===== config.mk =====
export PLATFORM = ihp-sg13g2
export DESIGN_NAME = rover_seg_display_mux
export DESIGN_NICKNAME = d
export VERILOG_FILES = /design/src/rtl/rover_display_pkg.sv /design/src/rtl/rover_glyph_decode.sv /design/src/rtl/rover_seg_display_mux.sv
export SDC_FILE = /design/constraint.sdc
export NUM_CORES = 1
export LEC_CHECK = 0
export BUFFER_PORTS_ARGS = -buffer_cell sg13g2_buf_2
export CAP_MARGIN = 20
export CORE_ASPECT_RATIO = 1.25
export CORE_UTILIZATION = 35
export CTS_BUF_LIST = sg13g2_buf_2 sg13g2_buf_4 sg13g2_buf_8
export CTS_CLUSTER_SIZE = 5
export DETAILED_ROUTE_END_ITERATION = 6
export GPL_TIMING_DRIVEN = 0
export PLACE_DENSITY_LB_ADDON = 0.1
export SYNTH_ARGS = -nofsm -noshare
export SYNTH_HDL_FRONTEND = slang
export SYNTH_SLANG_ARGS = --single-unit

===== constraint.sdc =====
create_clock -name clk_i -period 3.95 [get_ports clk_i]
set_input_delay 0.395 -clock clk_i [delete_from_list [all_inputs] [get_ports clk_i]]
set_output_delay 0.395 -clock clk_i [all_outputs]
set_load 0.1 [all_outputs]

===== src/rtl/rover_display_pkg.sv =====
// Glyph codes, segment fonts and the fault banner shared by the rover status display.
// Segment constants are gfedcba, active-high; polarity is applied only at the pins.
package rover_display_pkg;

  localparam logic [4:0] GLYPH_E     = 5'd14;
  localparam logic [4:0] GLYPH_BLANK = 5'd16;
  localparam logic [4:0] GLYPH_DASH  = 5'd17;
  localparam logic [4:0] GLYPH_L     = 5'd18;
  localparam logic [4:0] GLYPH_R     = 5'd19;
  localparam logic [4:0] GLYPH_O     = 5'd20;
  localparam logic [4:0] GLYPH_U     = 5'd21;
  localparam logic [4:0] GLYPH_P     = 5'd22;
  localparam logic [4:0] GLYPH_H     = 5'd23;

  localparam logic [6:0] SEG_BLANK = 7'h00;
  localparam logic [6:0] SEG_DASH  = 7'h40;
  localparam logic [6:0] SEG_L     = 7'h38;
  localparam logic [6:0] SEG_R     = 7'h50;
  localparam logic [6:0] SEG_O     = 7'h5C;
  localparam logic [6:0] SEG_U     = 7'h1C;
  localparam logic [6:0] SEG_P     = 7'h73;
  localparam logic [6:0] SEG_H     = 7'h76;

  // Element n is the font for hex digit n (F listed first, so it lands at index 15).
  localparam logic [15:0][6:0] HEX_FONT = {
    7'h71, 7'h79, 7'h5E, 7'h39, 7'h7C, 7'h77, 7'h6F, 7'h7F,
    7'h07, 7'h7D, 7'h6D, 7'h66, 7'h4F, 7'h5B, 7'h06, 7'h3F
  };

  // "OvEr" banner: FAULT_MSG[d] is the code shown on digit d.
  localparam logic [3:0][4:0] FAULT_MSG = {GLYPH_O, GLYPH_U, GLYPH_E, GLYPH_R};

endpackage


===== src/rtl/rover_glyph_decode.sv =====
// Combinational 5-bit glyph code to gfedcba segment pattern (active-high).
// Codes outside the hex range and the letter set decode to blank.
module rover_glyph_decode
  import rover_display_pkg::*;
(
  input  logic [4:0] code_i,
  output logic [6:0] seg_o
);

  always_comb begin
    seg_o = SEG_BLANK;
    if (code_i < 5'd16) begin
      seg_o = HEX_FONT[code_i[3:0]];
    end else begin
      case (code_i)
        GLYPH_DASH: seg_o = SEG_DASH;
        GLYPH_L:    seg_o = SEG_L;
        GLYPH_R:    seg_o = SEG_R;
        GLYPH_O:    seg_o = SEG_O;
        GLYPH_U:    seg_o = SEG_U;
        GLYPH_P:    seg_o = SEG_P;
        GLYPH_H:    seg_o = SEG_H;
        default:    seg_o = SEG_BLANK;
      endcase
    end
  end

endmodule


===== src/rtl/rover_seg_display_mux.sv =====
// N-digit multiplexed 7-segment driver: double-buffered glyphs, dead time, blink, fault banner.
// Pins are registered one cycle behind the slot counters; no backpressure, loads are always accepted.
module rover_seg_display_mux
  import rover_display_pkg::*;
#(
  parameter int NUM_DIGITS     = 4,
  parameter int REFRESH_DIV    = 65536,
  parameter int DEAD_CYCLES    = 64,
  parameter int BLINK_FRAMES   = 32,
  parameter bit SEG_ACTIVE_LOW = 1'b1,
  parameter bit DIG_ACTIVE_LOW = 1'b1
) (
  input  logic                      clk_i,
  input  logic                      rst_ni,
  input  logic                      load_i,
  input  logic [5*NUM_DIGITS-1:0]   glyph_i,
  input  logic [NUM_DIGITS-1:0]     dp_i,
  input  logic [NUM_DIGITS-1:0]     blink_i,
  input  logic                      fault_i,
  input  logic                      fault_clr_i,
  output logic [7:0]                seg_o,
  output logic [NUM_DIGITS-1:0]     dig_o,
  output logic                      frame_done_o,
  output logic                      load_pending_o,
  output logic                      fault_active_o
);

  localparam int PW = $clog2(REFRESH_DIV);
  localparam int IW = $clog2(NUM_DIGITS);
  localparam int FW = $clog2(BLINK_FRAMES + 1);

  localparam logic [PW-1:0] PRESC_LAST = PW'(REFRESH_DIV - 1);
  localparam logic [PW-1:0] DEAD_END   = PW'(DEAD_CYCLES);
  localparam logic [IW-1:0] IDX_LAST   = IW'(NUM_DIGITS - 1);
  localparam logic [FW-1:0] FRM_LAST   = FW'(BLINK_FRAMES - 1);

  localparam logic [7:0]            SEG_OFF = SEG_ACTIVE_LOW ? 8'hFF : 8'h00;
  localparam logic [NUM_DIGITS-1:0] DIG_OFF = DIG_ACTIVE_LOW ? '1 : '0;

  typedef logic [NUM_DIGITS-1:0][4:0] glyphs_t;

  logic [PW-1:0]         presc_q, presc_d;
  logic [IW-1:0]         idx_q, idx_d;
  logic [FW-1:0]         frm_q, frm_d;
  logic                  phase_q, phase_d;
  glyphs_t               act_glyph_q, act_glyph_d, stg_glyph_q, stg_glyph_d;
  logic [NUM_DIGITS-1:0] act_dp_q, act_dp_d, stg_dp_q, stg_dp_d;
  logic [NUM_DIGITS-1:0] act_blink_q, act_blink_d, stg_blink_q, stg_blink_d;
  logic                  pend_q, pend_d;
  logic                  fault_q, fault_d;
  logic                  frame_done_q, frame_done_d;
  logic [7:0]            seg_q, seg_d;
  logic [NUM_DIGITS-1:0] dig_q, dig_d;

  logic                  slot_end, wrap;
  logic [2:0]            idx_ext;
  logic [4:0]            cur_code;
  logic                  cur_dp, cur_blink, digit_off;
  logic [6:0]            cur_font;
  logic [7:0]            seg_raw;
  logic [NUM_DIGITS-1:0] dig_raw;

  assign slot_end = (presc_q == PRESC_LAST);
  assign wrap     = slot_end && (idx_q == IDX_LAST);

  always_comb begin
    presc_d      = slot_end ? '0 : presc_q + 1'b1;
    idx_d        = idx_q;
    frm_d        = frm_q;
    phase_d      = phase_q;
    act_glyph_d  = act_glyph_q;
    act_dp_d     = act_dp_q;
    act_blink_d  = act_blink_q;
    stg_glyph_d  = stg_glyph_q;
    stg_dp_d     = stg_dp_q;
    stg_blink_d  = stg_blink_q;
    pend_d       = pend_q;
    fault_d      = fault_q;
    frame_done_d = wrap;

    if (slot_end) begin
      idx_d = (idx_q == IDX_LAST) ? '0 : idx_q + 1'b1;
    end
    if (wrap) begin
      if (frm_q == FRM_LAST) begin
        frm_d   = '0;
        phase_d = ~phase_q;
      end else begin
        frm_d = frm_q + 1'b1;
      end
    end

    // Swap only at the frame boundary so a digit never shows half an update.
    if (wrap && pend_q) begin
      act_glyph_d = stg_glyph_q;
      act_dp_d    = stg_dp_q;
      act_blink_d = stg_blink_q;
      pend_d      = 1'b0;
    end
    if (load_i) begin
      stg_glyph_d = glyph_i;
      stg_dp_d    = dp_i;
      stg_blink_d = blink_i;
      pend_d      = 1'b1;
    end

    if (fault_i) begin
      fault_d = 1'b1;
    end else if (fault_clr_i) begin
      fault_d = 1'b0;
    end
  end

  always_comb begin
    idx_ext = 3'(idx_q);
    if (fault_q) begin
      cur_code  = (idx_ext < 3'd4) ? FAULT_MSG[idx_ext[1:0]] : GLYPH_BLANK;
      cur_dp    = 1'b0;
      cur_blink = 1'b1;
    end else begin
      cur_code  = act_glyph_q[idx_q];
      cur_dp    = act_dp_q[idx_q];
      cur_blink = act_blink_q[idx_q];
    end
  end

  rover_glyph_decode u_decode (
    .code_i (cur_code),
    .seg_o  (cur_font)
  );

  always_comb begin
    digit_off = (presc_q < DEAD_END) || (phase_q && cur_blink);
    seg_raw   = digit_off ? 8'h00 : {cur_dp, cur_font};
    dig_raw   = digit_off ? '0 : (NUM_DIGITS'(1) << idx_q);
    seg_d     = SEG_ACTIVE_LOW ? ~seg_raw : seg_raw;
    dig_d     = DIG_ACTIVE_LOW ? ~dig_raw : dig_raw;
  end

  always_ff @(posedge clk_i or negedge rst_ni) begin
    if (!rst_ni) begin
      presc_q      <= '0;
      idx_q        <= '0;
      frm_q        <= '0;
      phase_q      <= 1'b0;
      act_glyph_q  <= {NUM_DIGITS{GLYPH_BLANK}};
      act_dp_q     <= '0;
      act_blink_q  <= '0;
      stg_glyph_q  <= {NUM_DIGITS{GLYPH_BLANK}};
      stg_dp_q     <= '0;
      stg_blink_q  <= '0;
      pend_q       <= 1'b0;
      fault_q      <= 1'b0;
      frame_done_q <= 1'b0;
      seg_q        <= SEG_OFF;
      dig_q        <= DIG_OFF;
    end else begin
      presc_q      <= presc_d;
      idx_q        <= idx_d;
      frm_q        <= frm_d;
      phase_q      <= phase_d;
      act_glyph_q  <= act_glyph_d;
      act_dp_q     <= act_dp_d;
      act_blink_q  <= act_blink_d;
      stg_glyph_q  <= stg_glyph_d;
      stg_dp_q     <= stg_dp_d;
      stg_blink_q  <= stg_blink_d;
      pend_q       <= pend_d;
      fault_q      <= fault_d;
      frame_done_q <= frame_done_d;
      seg_q        <= seg_d;
      dig_q        <= dig_d;
    end
  end

  assign seg_o          = seg_q;
  assign dig_o          = dig_q;
  assign frame_done_o   = frame_done_q;
  assign load_pending_o = pend_q;
  assign fault_active_o = fault_q;

endmodule


; ---- After elaboration in Yosys (flattened, before gate mapping)
; Memory sizes are Yosys's and may differ from the RTL's.
; Index checks and enable logic that the tools add are counted.
[op_classes]
bitwise_logic = 3
n_lt_le_gt_ge = 4
shift = 1
add_sub_neg = 3
reduce_logical = 7
eq_ne = 10
muxes = 23
[op_table]
columns = operator, n
row1 = 7-bit case mux with 7 select lines, 1
row2 = "5-bit equality test, second input constant", 7
row3 = 5-bit binary-select mux with 2-bit select, 2
row4 = "16-bit by 1-bit adder with 16-bit output, second input constant", 1
row5 = "16-bit equality test, second input constant", 1
row6 = "16-bit by 7-bit less-than comparator with 1-bit output, second input constant", 1
row7 = 16-bit 2-to-1 mux, 1
row8 = 5-bit 2-to-1 mux, 3
row9 = 7-bit 2-to-1 mux, 2
row10 = 1-bit 2-to-1 mux, 8
row11 = 8-bit 2-to-1 mux, 1
row12 = 8-bit inverter, 1
row13 = "6-bit by 1-bit adder with 6-bit output, second input constant", 1
row14 = "6-bit by 5-bit equality test with 1-bit output, second input constant", 1
row15 = 6-bit 2-to-1 mux, 1
row16 = "4-bit by 5-bit less-than comparator with 1-bit output, second input constant", 1
row17 = "5-bit less-than comparator, second input constant", 1
row18 = 1-bit binary-select mux with 2-bit select, 2
row19 = 4-bit 2-to-1 mux, 1
row20 = 4-bit inverter, 1
row21 = 2-bit nonzero test, 2
row22 = "1-bit by 2-bit left shift with 4-bit output, first input constant", 1
row23 = 1-bit logical AND, 3
row24 = "2-bit by 3-bit less-than comparator with 1-bit output, second input constant", 1
row25 = other kinds (6), 6
[word_totals]
out_inout_bits = 15
input_bits = 33
rom_bits = 112
n_memories = 1
reg_bits = 96
elab_cells = 73
[mem_list]
columns = name, depth, word_bits, rd, rd_clocked_by_memory_dff, wr, line_no
row1 = (no name shown), 16, 7, 1, 0, 0, rover_glyph_decode.sv:13  ; seg_o = HEX_FONT[code_i[3:0]];

; ---- Depth between registers and ports, before layout
[depth]
word_depth = 8
ltp_mapped = 9
mapped_depth_nobuf = 6

; ---- By module
; A second synthesis with hierarchy kept.
[unflattened]
cells_unflattened = 363
hier_area_um2 = 7926.9
[by_module_without_submodules]
columns = mod, cells_per_inst, seq_area_each_um2, area_each_um2, instances
row1 = rover_seg_display_mux, 304, 4702.9, 7302.7, 1
row2 = rover_glyph_decode, 59, 0.0, 624.2, 1

; ---- Worst setup path after synthesis
; Ideal clock, no wire load.
[synth_path]
kind = flip-flop to flip-flop
start = register presc_q[0]
end = register act_glyph_q[0] (netlist bit)
path_stages_with_launch = 9
n_path_buf = 3
path_slack_ns = 2.342
arrival_time_ns = 1.486
synth_period_minus_slack_ns = 1.608
path_cell_list = dfrbpq_1 -> nand4_1 -> nor4_2 -> and4_1 -> buf_8 -> and4_1 -> buf_8 -> buf_16 -> mux2_1
[synth_between]
elab_chain_len = 3
[synth_lines]
columns = item, line_no
row1 = "start, declared", rover_seg_display_mux.sv:42  ; logic [PW-1:0] presc_q, presc_d;
row2 = "start signal, assigned", rover_seg_display_mux.sv:158  ; presc_q <= presc_d;
row3 = 16-bit equality test, rover_seg_display_mux.sv:63  ; assign slot_end = (presc_q == PRESC_LAST);
row4 = 1-bit logical AND, rover_seg_display_mux.sv:64  ; assign wrap = slot_end && (idx_q == IDX_LAST);
row5 = 1-bit logical AND, rover_seg_display_mux.sv:94  ; if (wrap && pend_q) begin
row6 = "end signal, assigned", rover_seg_display_mux.sv:146  ; act_glyph_q <= {NUM_DIGITS{GLYPH_BLANK}};
row7 = "end signal, assigned", rover_seg_display_mux.sv:162  ; act_glyph_q <= act_glyph_d;
row8 = "end, declared", rover_seg_display_mux.sv:46  ; glyphs_t act_glyph_q, act_glyph_d, stg_glyph_q, stg_glyph_d;
; No other way between the ends.
; A chain may end at the register's enable or synchronous reset.

; ---- Worst setup path in the final report
[layout_path]
start = register presc_q[0]
end = register act_glyph_q[6] (netlist bit)
; The elaborated chain is that of the path after synthesis.

==> reports/metrics.cfg <==
[clock_tree]
clk_pin_slew_worst_paths_ns = 0.03
cts_setup_buffers = 0
cts_htree_levels = 4
clk_latency_ns = 0.23
cts_tree = built
cts_made_buffers = 17
cts.sinks = 96
cts_resized = 0
cts_hold_buf = 0
clockRootBuffer = buf_8
cts_max_path_buffers = 2

[route]
metal3_length_um = 5579
drc = 0
route.antenna.remaining_nets = 0
finalWirelength_um = 13060
drtIter0Drc = 124
route.detailed.wl_per_inst_um = 29.21
dr.pass1.iters = 4
wl_metal4_um = 268
drt-metal2-wl_um = 7190
viasPerCell = 6.246
num_vias = 2792

[worst_hold_path]
min-delay-start = presc_q[3]$_DFF_PN0_
min_path_cells = 1
hold_path_class = flop to flop

[sta]
period_minus_slack_ns = 2.450
hold_ws_ns = 0.2799
rsz0062_at_grt = false
worst_clock_skew_ns = 0.003168
finalSetupViolations = 0
worstMarginPinSlew_ns = 0.3878
fin_setup_tns_ns = 0
slew_headroom_pct = 84.53
finalCritPeriodShare_pct = 62.02
clock.fmax_mhz = 408.2
slew_viol_final = 0
hold_viol_final = 0
drv_fanout = 1

[synthesis]
syn_area_sq_um = 7869
synthesis.nets = 383
yosys-mux-area-fraction_pct = 15.93
yosys.area_share.simple_pct = 10.19
synth_compound_area_share_pct = 4.126
synth_cell_types = 30
syn_avg_cell_area_sq_um = 22.48
synthXorXnorAreaFrac_pct = 4.427
ys_seq_area_share_pct = 59.77
yosysWarnings = 1
syn_inst = 350
ys_ff_latch = 96
synth_comb_area_leader = multiplexers
synth_ff_type = dfrbpq_1

[placed_design]
io_buffers = 46
hpwlAfterDp_um = 10040
gp_congestion = 0.4846

[critical_path]
required_ns = 4.06
setup.worst_path.class = flop to flop
cp_max_fo = 8
max_stage_delay_ns = 0.31
slowest_stage = nand4_1
worstReg2RegStart = presc_q[0]$_DFF_PN0_
timing.critical_path.from = presc_q[0]$_DFF_PN0_
ff2ff_path_depth = 10
end_kind = flop
crit_arrival_ns = 2.56
crit_chain = nand4_1 -> nor4_2 -> and4_1 -> buf_8 -> and4_1 -> buf_8 -> buf_1 -> buf_16 -> buf_1 -> mux2_1
cp-start-kind = flop

[grt]
overflow = 0
grtUsageTotal_pct = 5.435
grt_max_degree = 17
antenna_found_initial = 0
grt_pass1_wl_um = 20660
grt_pass1_vias = 3063

[power_and_ir_drop]
power_leakage_nw = 847.5
p_per_area_nw_per_um2 = 220.0
ir_drop_mv = 1.460
p_total_mw = 1.965

[die]
rows = 43
initial_core_util_pct = 36.28
tapCellCount = 0
die-area_sq_um = 34270
core_sq_um = 21690
chipHeight_um = 202.6
io_pins = 48
die_x_um = 169.1

[cells_and_area]
layout.nets = 482
final_util_pct = 41.19
syn_to_final_growth_pct = 13.53
antenna_cells = 0
drive_above_1_share_pct = 17.90

[outcome]
outcome = complete, but fails checks
violations = max-fanout violations

[flow_run]
drv_cap = 0

## cell families after synthesis
| kind of cell | count (synthesis) |
|---|---|
| multiplexers | 65 |
| flip-flops | 96 |
| XOR/XNOR | 24 |
| buffers and inverters | 45 |
| AO/OA/AOI/OAI | 32 |
| AND/OR/NAND/NOR | 88 |
## synth_stat cells, types with 7 or more instances
cell,n,share of area [%]
inv_1,25,1.7
nand4_1,8,1.1
xnor2_1,18,3.3
dfrbpq_1,96,60
nand2_1,21,1.9
o21ai_1,15,1.7
mux2_2,8,2.0
buf_1,12,1.1
nand2b_1,7,0.81
nor2_1,11,1.0
nand3_1,9,1.0
nor3_1,8,0.92
mux2_1,54,12
a21oi_1,8,0.92
## per-stage QoR
step / cells / setup WS (ns) / instance area, sq um
after floorplan: 350 / 2.342 / 7869
after global placement: 396 / 2.079 / 8286
after detailed placement: 430 / 1.469 / 8533
after CTS: 447 / 1.444 / 8934
after global routing: 447 / 1.293 / 8934
final: 447 / 1.500 / 8934
## final cells by class
type / instances / area, sq um
timing repair buffer: 80 / 664.1
sequential: 96 / 4703
buffer: 20 / 301.2
inverter: 25 / 136.1
clock buffer: 17 / 401.0
multi-input combinational: 209 / 2729
fill: 1302 / 12760
## cell usage in the layout (no fill, tap or decap), drive strengths merged
master | synthesis | routed
buf | 20 | 117
dfrbpq | 96 | 96
mux2 | 62 | 62
inv | 25 | 25
nand2 | 21 | 21
xnor2 | 18 | 18
o21ai | 15 | 15
nor2 | 11 | 11
nand3 | 9 | 9
nor3 | 8 | 8
a21oi | 8 | 8
nand4 | 8 | 8
nand2b | 7 | 7
nor2b | 6 | 6
xor2 | 6 | 6
or2 | 5 | 5
nor4 | 5 | 5
a221oi | 4 | 4
mux4 | 3 | 3
a22oi | 3 | 3
and4 | 3 | 3
nand3b | 2 | 2
and2 | 2 | 2
a21o | 2 | 2
or3 | 1 | 1
## flip-flops by register name, indices dropped and copies added (netlist names)
signal          cells
frame_done_o        1
stg_glyph_q        20
load_pending_o      1
presc_q            16
dig_o               4
act_dp_q            4
idx_q               2
frm_q               6
stg_blink_q         4
seg_o               8
act_glyph_q        20
fault_active_o      1
stg_dp_q            4
phase_q             1
act_blink_q         4
## metal layers
layer / share of wire [%] / global-route usage (%) / up-vias
Metal5: 0.15 / 0 / -
Metal4: 2.1 / 0.1690 / 2
Metal3: 43 / 8.422 / 48
Metal2: 55 / 13.69 / 1261
Metal1: - / - / 1481
## path summary, 6_finish.rpt
path / slack, ns / endpoint
max: 1.50 / act_glyph_q[6]$_DFFE_PN0P_
min: 0.28 / presc_q[3]$_DFF_PN0_
max reg2reg: 1.50 / act_glyph_q[6]$_DFFE_PN0P_
min reg2reg: 0.28 / presc_q[3]$_DFF_PN0_
max in group asynchronous: 2.92 / stg_glyph_q[11]$_DFFE_PN0P_
min in group asynchronous: 0.67 / act_glyph_q[0]$_DFFE_PN0P_
## power breakdown
part	internal, mW	switching, mW	total (mW)
clock	0.313	0.233	0.547
sequential	1.33	0.00990	1.34
combinational	0.0358	0.0387	0.0746
total	1.68	0.282	1.97
## worst max-delay path, delay by kind of cell (launching register included)
family / cells / cell delay, ns
buf+inv: 5 / 0.85
mux: 1 / 0.22
simple gates: 4 / 1.04
flops: 1 / 0.23
(Power assumes the default switching activity.)
